`config.mk`:
```
export PLATFORM = ihp-sg13g2
export DESIGN_NAME = axi_rr_arbiter
export DESIGN_NICKNAME = d
export VERILOG_FILES = /design/src/rtl/axi_rr_arbiter.sv
export SDC_FILE = /design/constraint.sdc
export NUM_CORES = 1
export LEC_CHECK = 0
export ABC_CLOCK_PERIOD_IN_PS = 800
export BUFFER_PORTS_ARGS = -buffer_cell sg13g2_buf_2
export CAP_MARGIN = 5
export CELL_PAD_IN_SITES_DETAIL_PLACEMENT = 0
export CELL_PAD_IN_SITES_GLOBAL_PLACEMENT = 1
export CORE_MARGIN = 25
export CORE_UTILIZATION = 14
export CTS_BUF_LIST = sg13g2_buf_16
export DETAILED_ROUTE_END_ITERATION = 8
export PLACE_DENSITY_LB_ADDON = 0.1
export SYNTH_ARGS = -nofsm -noshare
export SYNTH_HDL_FRONTEND = slang
export SYNTH_SLANG_ARGS = --single-unit
```
`constraint.sdc`:
```
create_clock -name clk -period 0.8 [get_ports clk]
set_input_delay 0.04 -clock clk [delete_from_list [all_inputs] [get_ports clk]]
set_output_delay 0.04 -clock clk [all_outputs]
set_load 0.05 [all_outputs]
```
`src/rtl/axi_rr_arbiter.sv`:
```
// axi_rr_arbiter: shares one AXI4 master port between NREQ requesters.
// Reads and writes are arbitrated independently, round-robin, one outstanding transaction each.
module axi_rr_arbiter #(
  parameter int NREQ = 2,
  parameter int AW   = 32,
  parameter int DW   = 32,
  parameter int IDW  = 4
) (
  input  logic                             clk,
  input  logic                             rst_n,
  input  logic [NREQ-1:0]                  s_ar_valid,
  output logic [NREQ-1:0]                  s_ar_ready,
  input  logic [NREQ*(AW+IDW+13)-1:0]      s_ar_bits,
  output logic [NREQ-1:0]                  s_r_valid,
  input  logic [NREQ-1:0]                  s_r_ready,
  output logic [DW+IDW+2:0]                s_r_bits,
  input  logic [NREQ-1:0]                  s_aw_valid,
  output logic [NREQ-1:0]                  s_aw_ready,
  input  logic [NREQ*(AW+IDW+13)-1:0]      s_aw_bits,
  input  logic [NREQ-1:0]                  s_w_valid,
  output logic [NREQ-1:0]                  s_w_ready,
  input  logic [NREQ*(DW+DW/8+1)-1:0]      s_w_bits,
  output logic [NREQ-1:0]                  s_b_valid,
  input  logic [NREQ-1:0]                  s_b_ready,
  output logic [IDW+1:0]                   s_b_bits,
  output logic                             m_ar_valid,
  input  logic                             m_ar_ready,
  output logic [AW+IDW+12:0]               m_ar_bits,
  input  logic                             m_r_valid,
  output logic                             m_r_ready,
  input  logic [DW+IDW+2:0]                m_r_bits,
  output logic                             m_aw_valid,
  input  logic                             m_aw_ready,
  output logic [AW+IDW+12:0]               m_aw_bits,
  output logic                             m_w_valid,
  input  logic                             m_w_ready,
  output logic [DW+DW/8:0]                 m_w_bits,
  input  logic                             m_b_valid,
  output logic                             m_b_ready,
  input  logic [IDW+1:0]                   m_b_bits
);
  localparam int ABW = AW + IDW + 13;
  localparam int WBW = DW + DW / 8 + 1;
  localparam int GW  = $clog2(NREQ);
  typedef enum logic [1:0] {R_IDLE, R_ADDR, R_DATA} r_state_t;
  typedef enum logic [1:0] {W_IDLE, W_ADDR, W_DATA, W_RESP} w_state_t;
  r_state_t r_st, r_nxt;
  w_state_t w_st, w_nxt;
  logic [GW-1:0] rgnt, rgnt_nxt, rd_ptr, rd_ptr_nxt;
  logic [GW-1:0] wgnt, wgnt_nxt, wr_ptr, wr_ptr_nxt;
  logic [WBW-1:0] w_sel;
  // lowest-offset requester at or after the pointer wins
  function automatic logic [GW-1:0] rr_pick(input logic [NREQ-1:0] v, input logic [GW-1:0] p);
    logic [GW-1:0] g, k;
    g = p;
    for (int i = NREQ - 1; i >= 0; i--) begin
      k = GW'((int'(p) + i) % NREQ);
      if (v[k]) g = k;
    end
    return g;
  endfunction
  function automatic logic [GW-1:0] nxt_ptr(input logic [GW-1:0] g);
    return g == GW'(NREQ - 1) ? '0 : g + GW'(1);
  endfunction
  assign m_ar_bits = s_ar_bits[int'(rgnt)*ABW +: ABW];
  assign m_aw_bits = s_aw_bits[int'(wgnt)*ABW +: ABW];
  assign w_sel     = s_w_bits[int'(wgnt)*WBW +: WBW];
  assign m_w_bits  = w_sel;
  assign s_r_bits  = m_r_bits;
  assign s_b_bits  = m_b_bits;
  always_ff @(posedge clk or negedge rst_n) begin
    if (!rst_n) begin
      r_st   <= R_IDLE;
      w_st   <= W_IDLE;
      rgnt   <= '0;
      wgnt   <= '0;
      rd_ptr <= '0;
      wr_ptr <= '0;
    end else begin
      r_st   <= r_nxt;
      w_st   <= w_nxt;
      rgnt   <= rgnt_nxt;
      wgnt   <= wgnt_nxt;
      rd_ptr <= rd_ptr_nxt;
      wr_ptr <= wr_ptr_nxt;
    end
  end
  always_comb begin
    r_nxt      = r_st;
    rgnt_nxt   = rgnt;
    rd_ptr_nxt = rd_ptr;
    m_ar_valid = 1'b0;
    s_ar_ready = '0;
    s_r_valid  = '0;
    m_r_ready  = 1'b0;
    case (r_st)
      R_IDLE: if (|s_ar_valid) begin
        rgnt_nxt = rr_pick(s_ar_valid, rd_ptr);
        r_nxt    = R_ADDR;
      end
      R_ADDR: begin
        m_ar_valid       = 1'b1;
        s_ar_ready[rgnt] = m_ar_ready;
        r_nxt            = m_ar_ready ? R_DATA : R_ADDR;
      end
      R_DATA: begin
        s_r_valid[rgnt] = m_r_valid;
        m_r_ready       = s_r_ready[rgnt];
        if (m_r_valid && m_r_ready && m_r_bits[IDW]) begin
          rd_ptr_nxt = nxt_ptr(rgnt);
          r_nxt      = R_IDLE;
        end
      end
      default: r_nxt = R_IDLE;
    endcase
  end
  always_comb begin
    w_nxt      = w_st;
    wgnt_nxt   = wgnt;
    wr_ptr_nxt = wr_ptr;
    m_aw_valid = 1'b0;
    s_aw_ready = '0;
    m_w_valid  = 1'b0;
    s_w_ready  = '0;
    s_b_valid  = '0;
    m_b_ready  = 1'b0;
    case (w_st)
      W_IDLE: if (|s_aw_valid) begin
        wgnt_nxt = rr_pick(s_aw_valid, wr_ptr);
        w_nxt    = W_ADDR;
      end
      W_ADDR: begin
        m_aw_valid       = 1'b1;
        s_aw_ready[wgnt] = m_aw_ready;
        w_nxt            = m_aw_ready ? W_DATA : W_ADDR;
      end
      W_DATA: begin
        m_w_valid       = s_w_valid[wgnt];
        s_w_ready[wgnt] = m_w_ready;
        w_nxt           = (m_w_valid && m_w_ready && w_sel[0]) ? W_RESP : W_DATA;
      end
      W_RESP: begin
        s_b_valid[wgnt] = m_b_valid;
        m_b_ready       = s_b_ready[wgnt];
        if (m_b_valid && m_b_ready) begin
          wr_ptr_nxt = nxt_ptr(wgnt);
          w_nxt      = W_IDLE;
        end
      end
      default: w_nxt = W_IDLE;
    endcase
  end
endmodule
```
# Word level (Yosys, flattened, before mapping)
# Cells that the tools add are included.
# W data, S select, Z words.
# classes
addsub	4
mul	3
magnitude_cmp	8
eq_ne	9
shift	3
mux	43
bitwise_logic	5
reduce_logical	17
# ops
operator	count
$shiftx A98 B8 Y49	2
$shiftx A74 B8 Y37	1
$mux W1	28
$mux W2	11
$mul A1 B6 Y7 const B	3
$lt A1 B2 Y1 const B	6
$reduce_and A2 Y1	6
$and A2 B2 Y2	5
$ne A2 B2 Y1 const B	4
$pmux W2 S4	1
$logic_and A1 B1 Y1	7
$eq A2 B2 Y1 const B	3
$pmux W2 S3	1
$add A1 B1 Y1 const B	4
$eq A2 B1 Y1 const B	2
$logic_not A2 Y1	2
$reduce_or A2 Y1	2
$demux W1 S1	2
$ge A1 B1 Y1 const B	2
# word_totals
ff_bits	8
in_bits	332
output_inout_bits	195
word_cells	98

# Depth between registers and ports, before layout
# Gate-level depths: netlist of run 1.
# logic_depth
depth_word	6
depth_mapped	4

# Worst setup path before layout of run 1
# OpenSTA, ideal clock, no wires.
# synth_timing
path_type	flip-flop to output port
start	register r_st[0]
end	output port s_ar_ready[0]
t_arrival_ps	1106
required_time_ps	760
slack_ps	-346
path_stages_with_launch	4
path_buffers	0
path_cell_list	dfrbpq_1 -> nor2b_1 -> nand2_1 -> nor2_1
# synth_between
elab_chain_cells	2
# synth_lines
item	line_no	rtl
start: declaration	47	r_state_t r_st, r_nxt;
start signal: assignment	80	r_st <= r_nxt;
$eq A2 B1 Y1	96	case (r_st)
$mux W2	96	
end: declaration	12	output logic [NREQ-1:0] s_ar_ready,
# Every way passes these cells.

# Worst setup path after layout of run 1
# layout_timing
start	register wgnt
end	output port m_w_bits[10]
# layout_between
elab_chain_cells	2
# layout_lines
item	line_no	rtl
start: declaration	50	logic [GW-1:0] wgnt, wgnt_nxt, wr_ptr, wr_ptr_nxt;
start signal: assignment	83	wgnt <= wgnt_nxt;
$mul A1 B6 Y7	67	assign w_sel = s_w_bits[int'(wgnt)*WBW +: WBW];
$shiftx A74 B8 Y37	67	
end: declaration	37	output logic [DW+DW/8:0] m_w_bits,
# Every way passes these cells.

==> results of run 1 <==
power by group:
part / switching, W / internal [W]
Clock: 0.000137 / 0.000544
Sequential: 0.000178 / 0.000820
Combinational: 0.00664 / 0.00729
sequential cells by signal, summed over array words and instances (netlist names):
signal and count:
rd_ptr 1, w_st 2, wr_ptr 1, rgnt 1, r_st 2, wgnt 1
kinds of logic after synthesis:
family                 count (synthesis)
AND/OR/NAND/NOR                       38
buffers and inverters                 67
multiplexers                         139
AO/OA/AOI/OAI                          9
flip-flops                             8
cells in the mapped netlist (2+ instances only):
library cell	instances	area, um^2
nor2b_1	7	63.5
nand4_1	4	43.5
buf_2	16	145
a21oi_1	2	18.1
nand2_1	5	36.3
nor2_1	8	58.1
mux2_1	138	2500
and3_1	5	63.5
nand3_1	2	18.1
a22oi_1	2	21.7
buf_1	45	327
o21ai_1	3	27.2
and2_1	3	27.2
inv_1	5	27.2
or2_1	2	18.1
dfrbpq_1	8	392
worst max-delay path by stage:
| stage | start | endpoint | depth (start not counted) |
|---|---|---|---|
| after floorplan | w_st[0]$_DFFE_PN0P_ | s_aw_ready[0] | 3 |
| after global placement | rgnt$_DFFE_PN0P_ | m_ar_bits[24] | 4 |
| after detailed placement | rgnt$_DFFE_PN0P_ | m_ar_bits[5] | 4 |
| after CTS | wgnt$_DFFE_PN0P_ | m_aw_bits[24] | 4 |
| after global routing | wgnt$_DFFE_PN0P_ | m_b_ready | 4 |
| final | wgnt$_DFFE_PN0P_ | m_w_bits[10] | 4 |
area by class of cell:
| class | instances | area (um^2) |
|---|---|---|
| multi-input combinational | 186 | 3010 |
| timing repair buffer | 495 | 6410 |
| sequential | 8 | 399 |
| fill | 1760 | 16900 |
| inverter | 5 | 41.7 |
| clock buffer | 3 | 136 |
routing by layer:
layer   share of wire, %  routed length [um]  track usage (%)  up-vias
Metal5                 0                   0                0        -
Metal3                35               10200             10.0       64
Metal4               1.4                 429            0.277        0
Metal1                 -                   -                -     1770
Metal2                64               19000             22.8     1661
through the flow:
stage          cells  setup slack [ns]  hold slack [ns]
2_1_floorplan    261           -0.0265            0.119
3_3_place_gp     673           -0.0789           0.0802
3_5_place_dp     673           -0.0799           0.0802
4_1_cts          683            -0.118           0.0662
5_1_grt          697            -0.159           0.0717
6_report         697            -0.102           0.0727
timing repair:
| action | CTS | global route |
|---|---|---|
| setup buffers | 7 | 14 |
| setup endpoints to repair | 151 | 152 |
| gates resized for setup | 170 | 76 |
| pin swaps | 2 | 7 |
==> key figures, run 1 <==
Outcome
  – Status: finished, violations left
  – Failing checks: setup timing

STA
  – Max-fanout violation count: 0
  – Fmax: 1110 MHz
  – Max transition margin: a little over nine tenths
  – Skew final: 0.000184 ns
  – Tmin final: 0.902 ns
  – Fin crit share: 113%
  – Setup ws final: -0.102 ns
  – Final setup vio count: around 150
  – Final Max Tran Viols: 0
  – Fin Setup TNS: -8.88 ns
  – RSZ-0062 raised after global routing: true
  – Final hold violations: 0
  – Worst-Margin Slew: 0.150 ns

Layout
  – Most frequent cells in the layout: 294 x buf_2, 137 x mux2_1, 101 x buf_4
  – N_diodes: 0
  – Final instance area: between 9000 and 10000 um^2
  – Final #Nets: 1031
  – Final Core Density: between 30% and 40%
  – Most common cell after layout, fill and taps aside: buf_2
  – P&R area growth vs syn: 158%
  – Fraction of layout instances using a drive strength above 1: a little over 70%

Detailed routing
  – Antenna Violating Nets Remaining: 0
  – Pre-antenna DRT Iters: 4
  – Routed length per instance: 42.6 um
  – Detailed router's first-iteration violation count: 152
  – Routed WL: 29700 um
  – # DRC: 0
  – Vias per cell: 5.01
  – DR vias: roughly 3500

Floorplanning
  – I/O pin total: ~530
  – Area of the die: 46900 um^2
  – Well-tap cell count: 0
  – Die Span Y: 216 um
  – Die width: 216 um
  – Initial core utilization: approximately 14%
  – Core Area: 26900 um^2
  – Rows: between 40 and 50

Clock tree
  – Num CTS Buffers: 3
  – Max clock buf depth: 2
  – CTS hold repair buffers: 0
  – Worst skew pair latency: 0.12 ns
  – CTS sink cnt: 8
  – TritonCTS clock tree: built
  – Clk slew on worst S/H paths: ~0.020 ns
  – H-tree lvl count: 1
  – CTS root buffer: buf_16

Min path
  – Hold path depth: 2
  – Min-Delay Endpoint: rgnt$_DFFE_PN0P_
  – Hold path startpoint: s_ar_valid[0]
  – Min-Delay Path Class: in -> reg

Worst setup path
  – Max FO, Critical Path: 5
  – Crit. End Element: output pin
  – CP cell instances: buf_4 -> buf_2 -> mux2_1 -> buf_4
  – Crit path launch type: flip-flop
  – Worst Path Buf+Inv: 3
  – Top delay family on crit path: buffers and inverters
  – Max stage delay on crit path: 0.23 ns
  – CP required: 0.76 ns
  – Critical path type: reg -> out
  – R2R Path Start: rgnt$_DFFE_PN0P_
  – Reg2reg setup slack: -0.06 ns
  – Cells on worst reg2reg path: 4
  – Worst R2R End: rd_ptr$_DFFE_PN0P_
  – Crit path top cell by count: buf_4
  – CP Data Arrival Time: 0.86 ns
  – CP max-delay cell: dfrbpq_2

Place
  – Area after DPL: 7960 um^2
  – Gpl congestion: 0.606
  – PortBufs: 438
  – Final HPWL DP: 27300 um

Synth
  – Post-synthesis mux area share: 65.1%
  – Yosys cell types: 22
  – Post-synthesis xor/xnor area fraction: 0%
  – Post-synthesis cell count: 261
  – Simple-gate share of the synthesized area: 8.93%
  – Synth Cell Area: 3880 um^2
  – Syn_area_per_cell: 14.9 um^2
  – Synth Warn #: 1
  – Seq cells post-synth: 8
  – Largest family of logic cells by synthesized area: multiplexers
  – Post-synthesis sequential area ratio: 10.1%
  – Ys flop type: dfrbpq_1
  – Synthesized Nets: around 600
  – Compound-Gate Fraction of Synth Area: 2.43%

Power and ir drop
  – Max VDD drop: 15.3 mV
  – Leakage: 1170 nW
  – Power Dens Cells: between 1500 and 2000 nW/um^2
  – Total power: between 0.015 and 0.02 W

Global routing
  – GR Overflow Total: 0
  – Largest net degree at the start of global routing: 9
  – GRT Total Usage: 7.91%
  – Initial antenna violation count: 0
  – Vias in the first global route: 3768
  – First-pass GRT wire length: 38500 um

Job
  – Maxcap violations: 0
(Power assumes the default switching activity.)
==> run 2: changes to the inputs <==
- ABC_CLOCK_PERIOD_IN_PS: 800 -> 1100
- CORE_UTILIZATION: 14 -> 17
- SLEW_MARGIN: default -> 0
- clock period: 0.8 -> 1.1 ns (I/O delays scaled with it)
==> run 2 against run 1 <==
  * The flow now finishes without violations
  * Core utilization down 1.6 points
  * Routed wire length decreased by 3.1%
  * Final cell count fell by 4.0%
  * Design area down 21%
  * Clock power fell by 27%
  * Clock-buffer cell count stayed put
  * Clock skew about the same
  * Combinational power decreased by 46%
  * Sequential share of layout area rose by 1.0 points
  * Global-route usage up 0.86 points
  * Total power decreased by 44%
  * Die area down 14%
  * Critical path type unchanged
  * Highest routed layer is now Metal5
==> key figures, run 2 (synthesis gave the netlist of run 1 again) <==
Global routing
  – Largest net degree at the start of global routing: 9
  – GR Overflow Total: 0
  – First-pass GRT wire length: 35900 um
  – Vias in the first global route: 3541
  – GRT Total Usage: 8.77%
  – Initial antenna violation count: 0

Detailed routing
  – # DRC: 0
  – Pre-antenna DRT Iters: 5
  – Detail Route Metal3 WL: between 10000 and 15000 um
  – Detailed router's first-iteration violation count: 110
  – Routed WL: 28800 um
  – DR vias: about 3300
  – Vias per cell: just under 5
  – Detail Route Metal4 WL: 384 um
  – WL Metal2: around 15000 um
  – Routed length per instance: 43.0 um
  – Antenna Violating Nets Remaining: 0

Worst setup path
  – Worst Path Buf+Inv: 3
  – Crit path launch type: flip-flop
  – CP cell instances: buf_4 -> buf_4 -> mux2_1 -> buf_2
  – CP Data Arrival Time: 0.96 ns
  – CP required: 1.04 ns
  – Crit path top cell by count: buf_4
  – Top delay family on crit path: buffers and inverters
  – Max stage delay on crit path: 0.23 ns
  – Critical path type: reg -> out
  – Crit. End Element: output pin
  – Max FO, Critical Path: 8
  – CP max-delay cell: dfrbpq_1

Layout
  – # fillers: around 1500
  – Finished Layout Cells: 669
  – Final #Nets: 1003
  – Most common cell after layout, fill and taps aside: buf_2
  – N_diodes: 0
  – Most frequent cells in the layout: 444 x buf_2, 138 x mux2_1, 9 x buf_1
  – Fraction of layout instances using a drive strength above 1: 69.2%
  – P&R area growth vs syn: 103%
  – Final instance area: 7880 um^2
  – Biggest regs: r_st x2, w_st x2

Clock tree
  – Max clock buf depth: 2
  – H-tree lvl count: 1
  – TritonCTS clock tree: built
  – Num CTS Buffers: 3
  – Postcts setup bufs: 0
  – Clk slew on worst S/H paths: 0.02 ns
  – CTS sink cnt: 8
  – Worst skew pair latency: 0.12 ns
  – CTS root buffer: buf_16

STA
  – Skew final: 0.000143 ns
  – Fin crit share: roughly 90%
  – Max transition margin: 93.5%
  – Worst-Margin Slew: roughly 0.16 ns
  – Final hold violations: 0
  – RSZ-0062 raised after global routing: true
  – Final Max Tran Viols: 0
  – Tmin final: 1.01 ns
  – Max-fanout violation count: 0
  – Final setup vio count: 0
  – Fmax: 988 MHz

Floorplanning
  – Area of the die: 40400 um^2
  – Initial core utilization: ~18%
  – Well-tap cell count: 0
  – Die Span Y: 201 um
  – I/O pin total: 527
  – Core Area: 22100 um^2
  – Rows: 39
  – Die width: 201 um

Place
  – Placed Cells: 666
  – Area after DPL: 7730 um^2
  – Gpl congestion: 0.689
  – Final HPWL DP: 27200 um
  – PortBufs: 438

Power and ir drop
  – Leakage: 952 nW
  – Max VDD drop: 12.1 mV
  – Power Dens Cells: roughly 1100 nW/um^2

Min path
  – Min-Delay Path Class: in -> reg

Outcome
  – Status: finished, final reports clean

Job
  – Maxcap violations: 0
==> run 2: cell types whose count changed in the layout (fill, tap and decap cells not counted), sizes merged <==
cell / before / now
buf: 498 / 470
==> run 2: what timing repair did <==
item / 4_1_cts / 5_1_grt
resized for setup: 1 / 4
hold buffers: 0 / 0
endpoints found under the setup margin: 8 / 49
==> run 2: layout make-up <==
class | instances | area [um^2] | area share (%)
clock buffers | 3 | 136 | 1.73
inverters | 5 | 27.2 | 0.345
multi-input cells | 186 | 2960 | 37.6
flip-flops and latches | 8 | 394 | 5.00
repair buffers | 467 | 4360 | 55.3
==> run 2: final timing paths <==
check,startpoint,endpoint,slack [ns],cells after the start
worst min register to register,r_st[1]$_DFFE_PN0P_,r_st[0]$_DFFE_PN0P_,0.28,1
min in group asynchronous,rst_n,r_st[1]$_DFFE_PN0P_,0.20,1
max in group asynchronous,rst_n,w_st[1]$_DFFE_PN0P_,0.88,1
worst max-delay path,rgnt$_DFFE_PN0P_,m_ar_bits[38],0.09,4
worst max register to register,wgnt$_DFFE_PN0P_,w_st[0]$_DFFE_PN0P_,0.25,4
worst min-delay path,s_ar_valid[0],rgnt$_DFFE_PN0P_,0.09,2
==> run 2: metrics by stage <==
step	setup slack, ns	util (%)	total power (W)	setup TNS [ns]	hold slack (ns)
global route	-0.000243	35.6	0.00906	-0.000243	0.0921
global placement	0.116	34.9	0.00824	0	0.110
CTS	0.00621	35.5	0.00872	0	0.0804
finish	0.0874	35.6	0.00868	0	0.0885
detailed placement	0.121	34.9	0.00820	0	0.110
floorplan	-0.0611	-	0.00598	-0.122	0.134
==> run 2: power breakdown <==
part / total [W] / internal (W) / switching, W
logic: 0.00748 / 0.00306 / 0.00441
registers: 0.000704 / 0.000585 / 0.000118
clock network: 0.000497 / 0.000396 / 0.000101
total: 0.00868 / 0.00404 / 0.00463
==> run 2: layer usage <==
layer / track usage, % / vias up / part of all wire [%]
Metal1: - / 1712 / -
Metal2: 21.3 / 1532 / 52
Metal3: 14.3 / 42 / 47
Metal4: 0.166 / 2 / 1.3
Metal5: 0 / - / 0.0070
==> run 3: changes to the inputs <==
- PLACE_DENSITY: default -> 0.95
- PLACE_DENSITY_LB_ADDON: 0.1 -> default
==> run 3 against run 2 <==
  * Flip-flop and latch count unchanged
  * Hold slack better by 0.0022 ns
  * Register-to-register slack got worse by 0.05 ns
  * Clock skew is essentially flat
  * Design area up 0.18%
  * Critical path type unchanged
  * Critical endpoint is now m_aw_bits[40]
  * Largest power group unchanged
==> key figures, run 3 (synthesis gave the netlist of run 1 again) <==
Outcome
  – Status: finished, final reports clean

Detailed routing
  – Detail Route Metal4 WL: about 340 um
  – Detailed router's first-iteration violation count: 79
  – Antenna Violating Nets Remaining: 0
  – Routed length per instance: 43.0 um
  – Pre-antenna DRT Iters: 4
  – WL Metal2: 16400 um
  – Routed WL: 28700 um
  – Detail Route Metal3 WL: between 10000 and 15000 um
  – Vias per cell: 5.01
  – DR vias: 3344
  – # DRC: 0

STA
  – Final setup vio count: 0
  – Worst-Margin Slew: 0.195 ns
  – Final Max Tran Viols: 0
  – Fmax: 982 MHz
  – Fin crit share: around 93%
  – RSZ-0062 raised after global routing: false
  – Setup ws final: 0.0818 ns
  – Max transition margin: 92.2%
  – Tmin final: 1.02 ns
  – Final hold violations: 0
  – Max-fanout violation count: 0
  – Skew final: 0.0000542 ns

Place
  – Gpl congestion: 0.618
  – Final HPWL DP: 27100 um
  – PortBufs: between 400 and 500
  – Worst slack at placement: 0.0904 ns
  – Placed Cells: 664

Worst setup path
  – Crit. End Element: output pin
  – CP cell instances: buf_8 -> buf_8 -> buf_2 -> mux2_1 -> buf_2
  – Worst Path Buf+Inv: 4
  – Reg2reg setup slack: 0.20 ns
  – CP max-delay cell: dfrbpq_2
  – Max stage delay on crit path: 0.20 ns
  – Crit path launch type: flip-flop
  – Critical Path Start: wgnt$_DFFE_PN0P_
  – Max FO, Critical Path: 7
  – Setup crit end: m_aw_bits[40]
  – CP Data Arrival Time: ~0.96 ns
  – Top delay family on crit path: buffers and inverters
  – R2R Path Start: wgnt$_DFFE_PN0P_
  – WP depth: 5
  – Cells on worst reg2reg path: 5
  – CP required: 1.04 ns
  – Critical path type: reg -> out
  – Worst R2R End: w_st[1]$_DFFE_PN0P_

Clock tree
  – CTS root buffer: buf_16
  – H-tree lvl count: 1
  – CTS sink cnt: 8
  – CTS hold repair buffers: 0
  – TritonCTS clock tree: built
  – Postcts setup bufs: 0
  – Max clock buf depth: 2
  – Num CTS Buffers: 3
  – Clk slew on worst S/H paths: 0.02 ns
  – Worst skew pair latency: between 0.1 and 0.15 ns

Global routing
  – First-pass GRT wire length: 36800 um
  – Largest net degree at the start of global routing: 9
  – GRT Total Usage: roughly 9%
  – GR Overflow Total: 0
  – Vias in the first global route: 3899
  – Initial antenna violation count: 0

Layout
  – Final #Nets: around 1000
  – Fraction of layout instances using a drive strength above 1: a little over two thirds
  – N_diodes: 0
  – Most common cell after layout, fill and taps aside: buf_2
  – Most frequent cells in the layout: 438 x buf_2, 137 x mux2_1, 12 x buf_4
  – Finished Layout Cells: 667
  – P&R area growth vs syn: 104%
  – Biggest regs: r_st x2, w_st x2

Floorplanning
  – Rows: 39
  – I/O pin total: 527
  – Well-tap cell count: 0
  – Core Area: 22100 um^2
  – Die width: about 200 um
  – Area of the die: between 40000 and 50000 um^2
  – Die Span Y: around 200 um
  – Initial core utilization: between 10% and 20%

Power and ir drop
  – Power Dens Cells: 1100 nW/um^2
  – Total power: 0.00865 W
  – Max VDD drop: between 20 and 30 mV
  – Leakage: 958 nW

Job
  – Maxcap violations: 0

Min path
  – Min-Delay Path Class: in -> reg
==> run 3: metrics by stage <==
step,TNS [ns],util [%],hold WS [ns],instance area [um^2]
after floorplan,-0.122,-,0.134,3880
after global placement,0,34.7,0.110,7690
after detailed placement,0,34.7,0.110,7690
after CTS,0,35.4,0.0761,7850
after global routing,0,35.7,0.0823,7900
final,0,35.7,0.0907,7900
==> run 3: area by class of cell <==
class,count,area [um^2]
inverters,5,27.2
repair buffers,465,4370
fillers,1470,14300
clock buffers,3,136
flip-flops and latches,8,396
multi-input cells,186,2970
==> run 3: timing repair <==
item,CTS,global route
setup endpoints to repair,15,40
pin swaps,0,0
gates cloned,0,0
gates resized for setup,6,12
==> run 3: how the worst min path moves through the flow <==
| stage | from | endpoint | slack, ns | cells past startpoint |
|---|---|---|---|---|
| 6_report | m_ar_ready | r_st[0]$_DFFE_PN0P_ | 0.09 | 2 |
| 5_1_grt | m_ar_ready | r_st[0]$_DFFE_PN0P_ | 0.08 | 2 |
| 4_1_cts | m_ar_ready | r_st[0]$_DFFE_PN0P_ | 0.08 | 2 |
| 3_5_place_dp | m_r_bits[0] | s_r_bits[0] | 0.11 | 0 |
| 3_3_place_gp | m_r_bits[0] | s_r_bits[0] | 0.11 | 0 |
| 2_1_floorplan | s_aw_valid[0] | wgnt$_DFFE_PN0P_ | 0.13 | 1 |
==> run 3: where the power goes <==
part | internal, W | switching (W)
Combinational | 0.00306 | 0.00438
Sequential | 0.000589 | 0.000115
Clock | 0.000396 | 0.000108
==> run 3: worst register-to-register path, delay by kind of cell, from the launching register on <==
kind                   cells  stage delay (ns)
and+or+nand+nor            2             0.23
buffers and inverters      2             0.20
DFF                        1             0.19
muxes                      1             0.17
==> run 3: routing by layer <==
| layer | global-route usage, % | share of wire [%] | vias to the layer above |
|---|---|---|---|
| Metal1 | - | - | 1709 |
| Metal3 | 13.7 | 41 | 32 |
| Metal4 | 0.233 | 1.2 | 4 |
| Metal5 | 0.131 | 0.37 | - |
| Metal2 | 22.3 | 57 | 1599 |
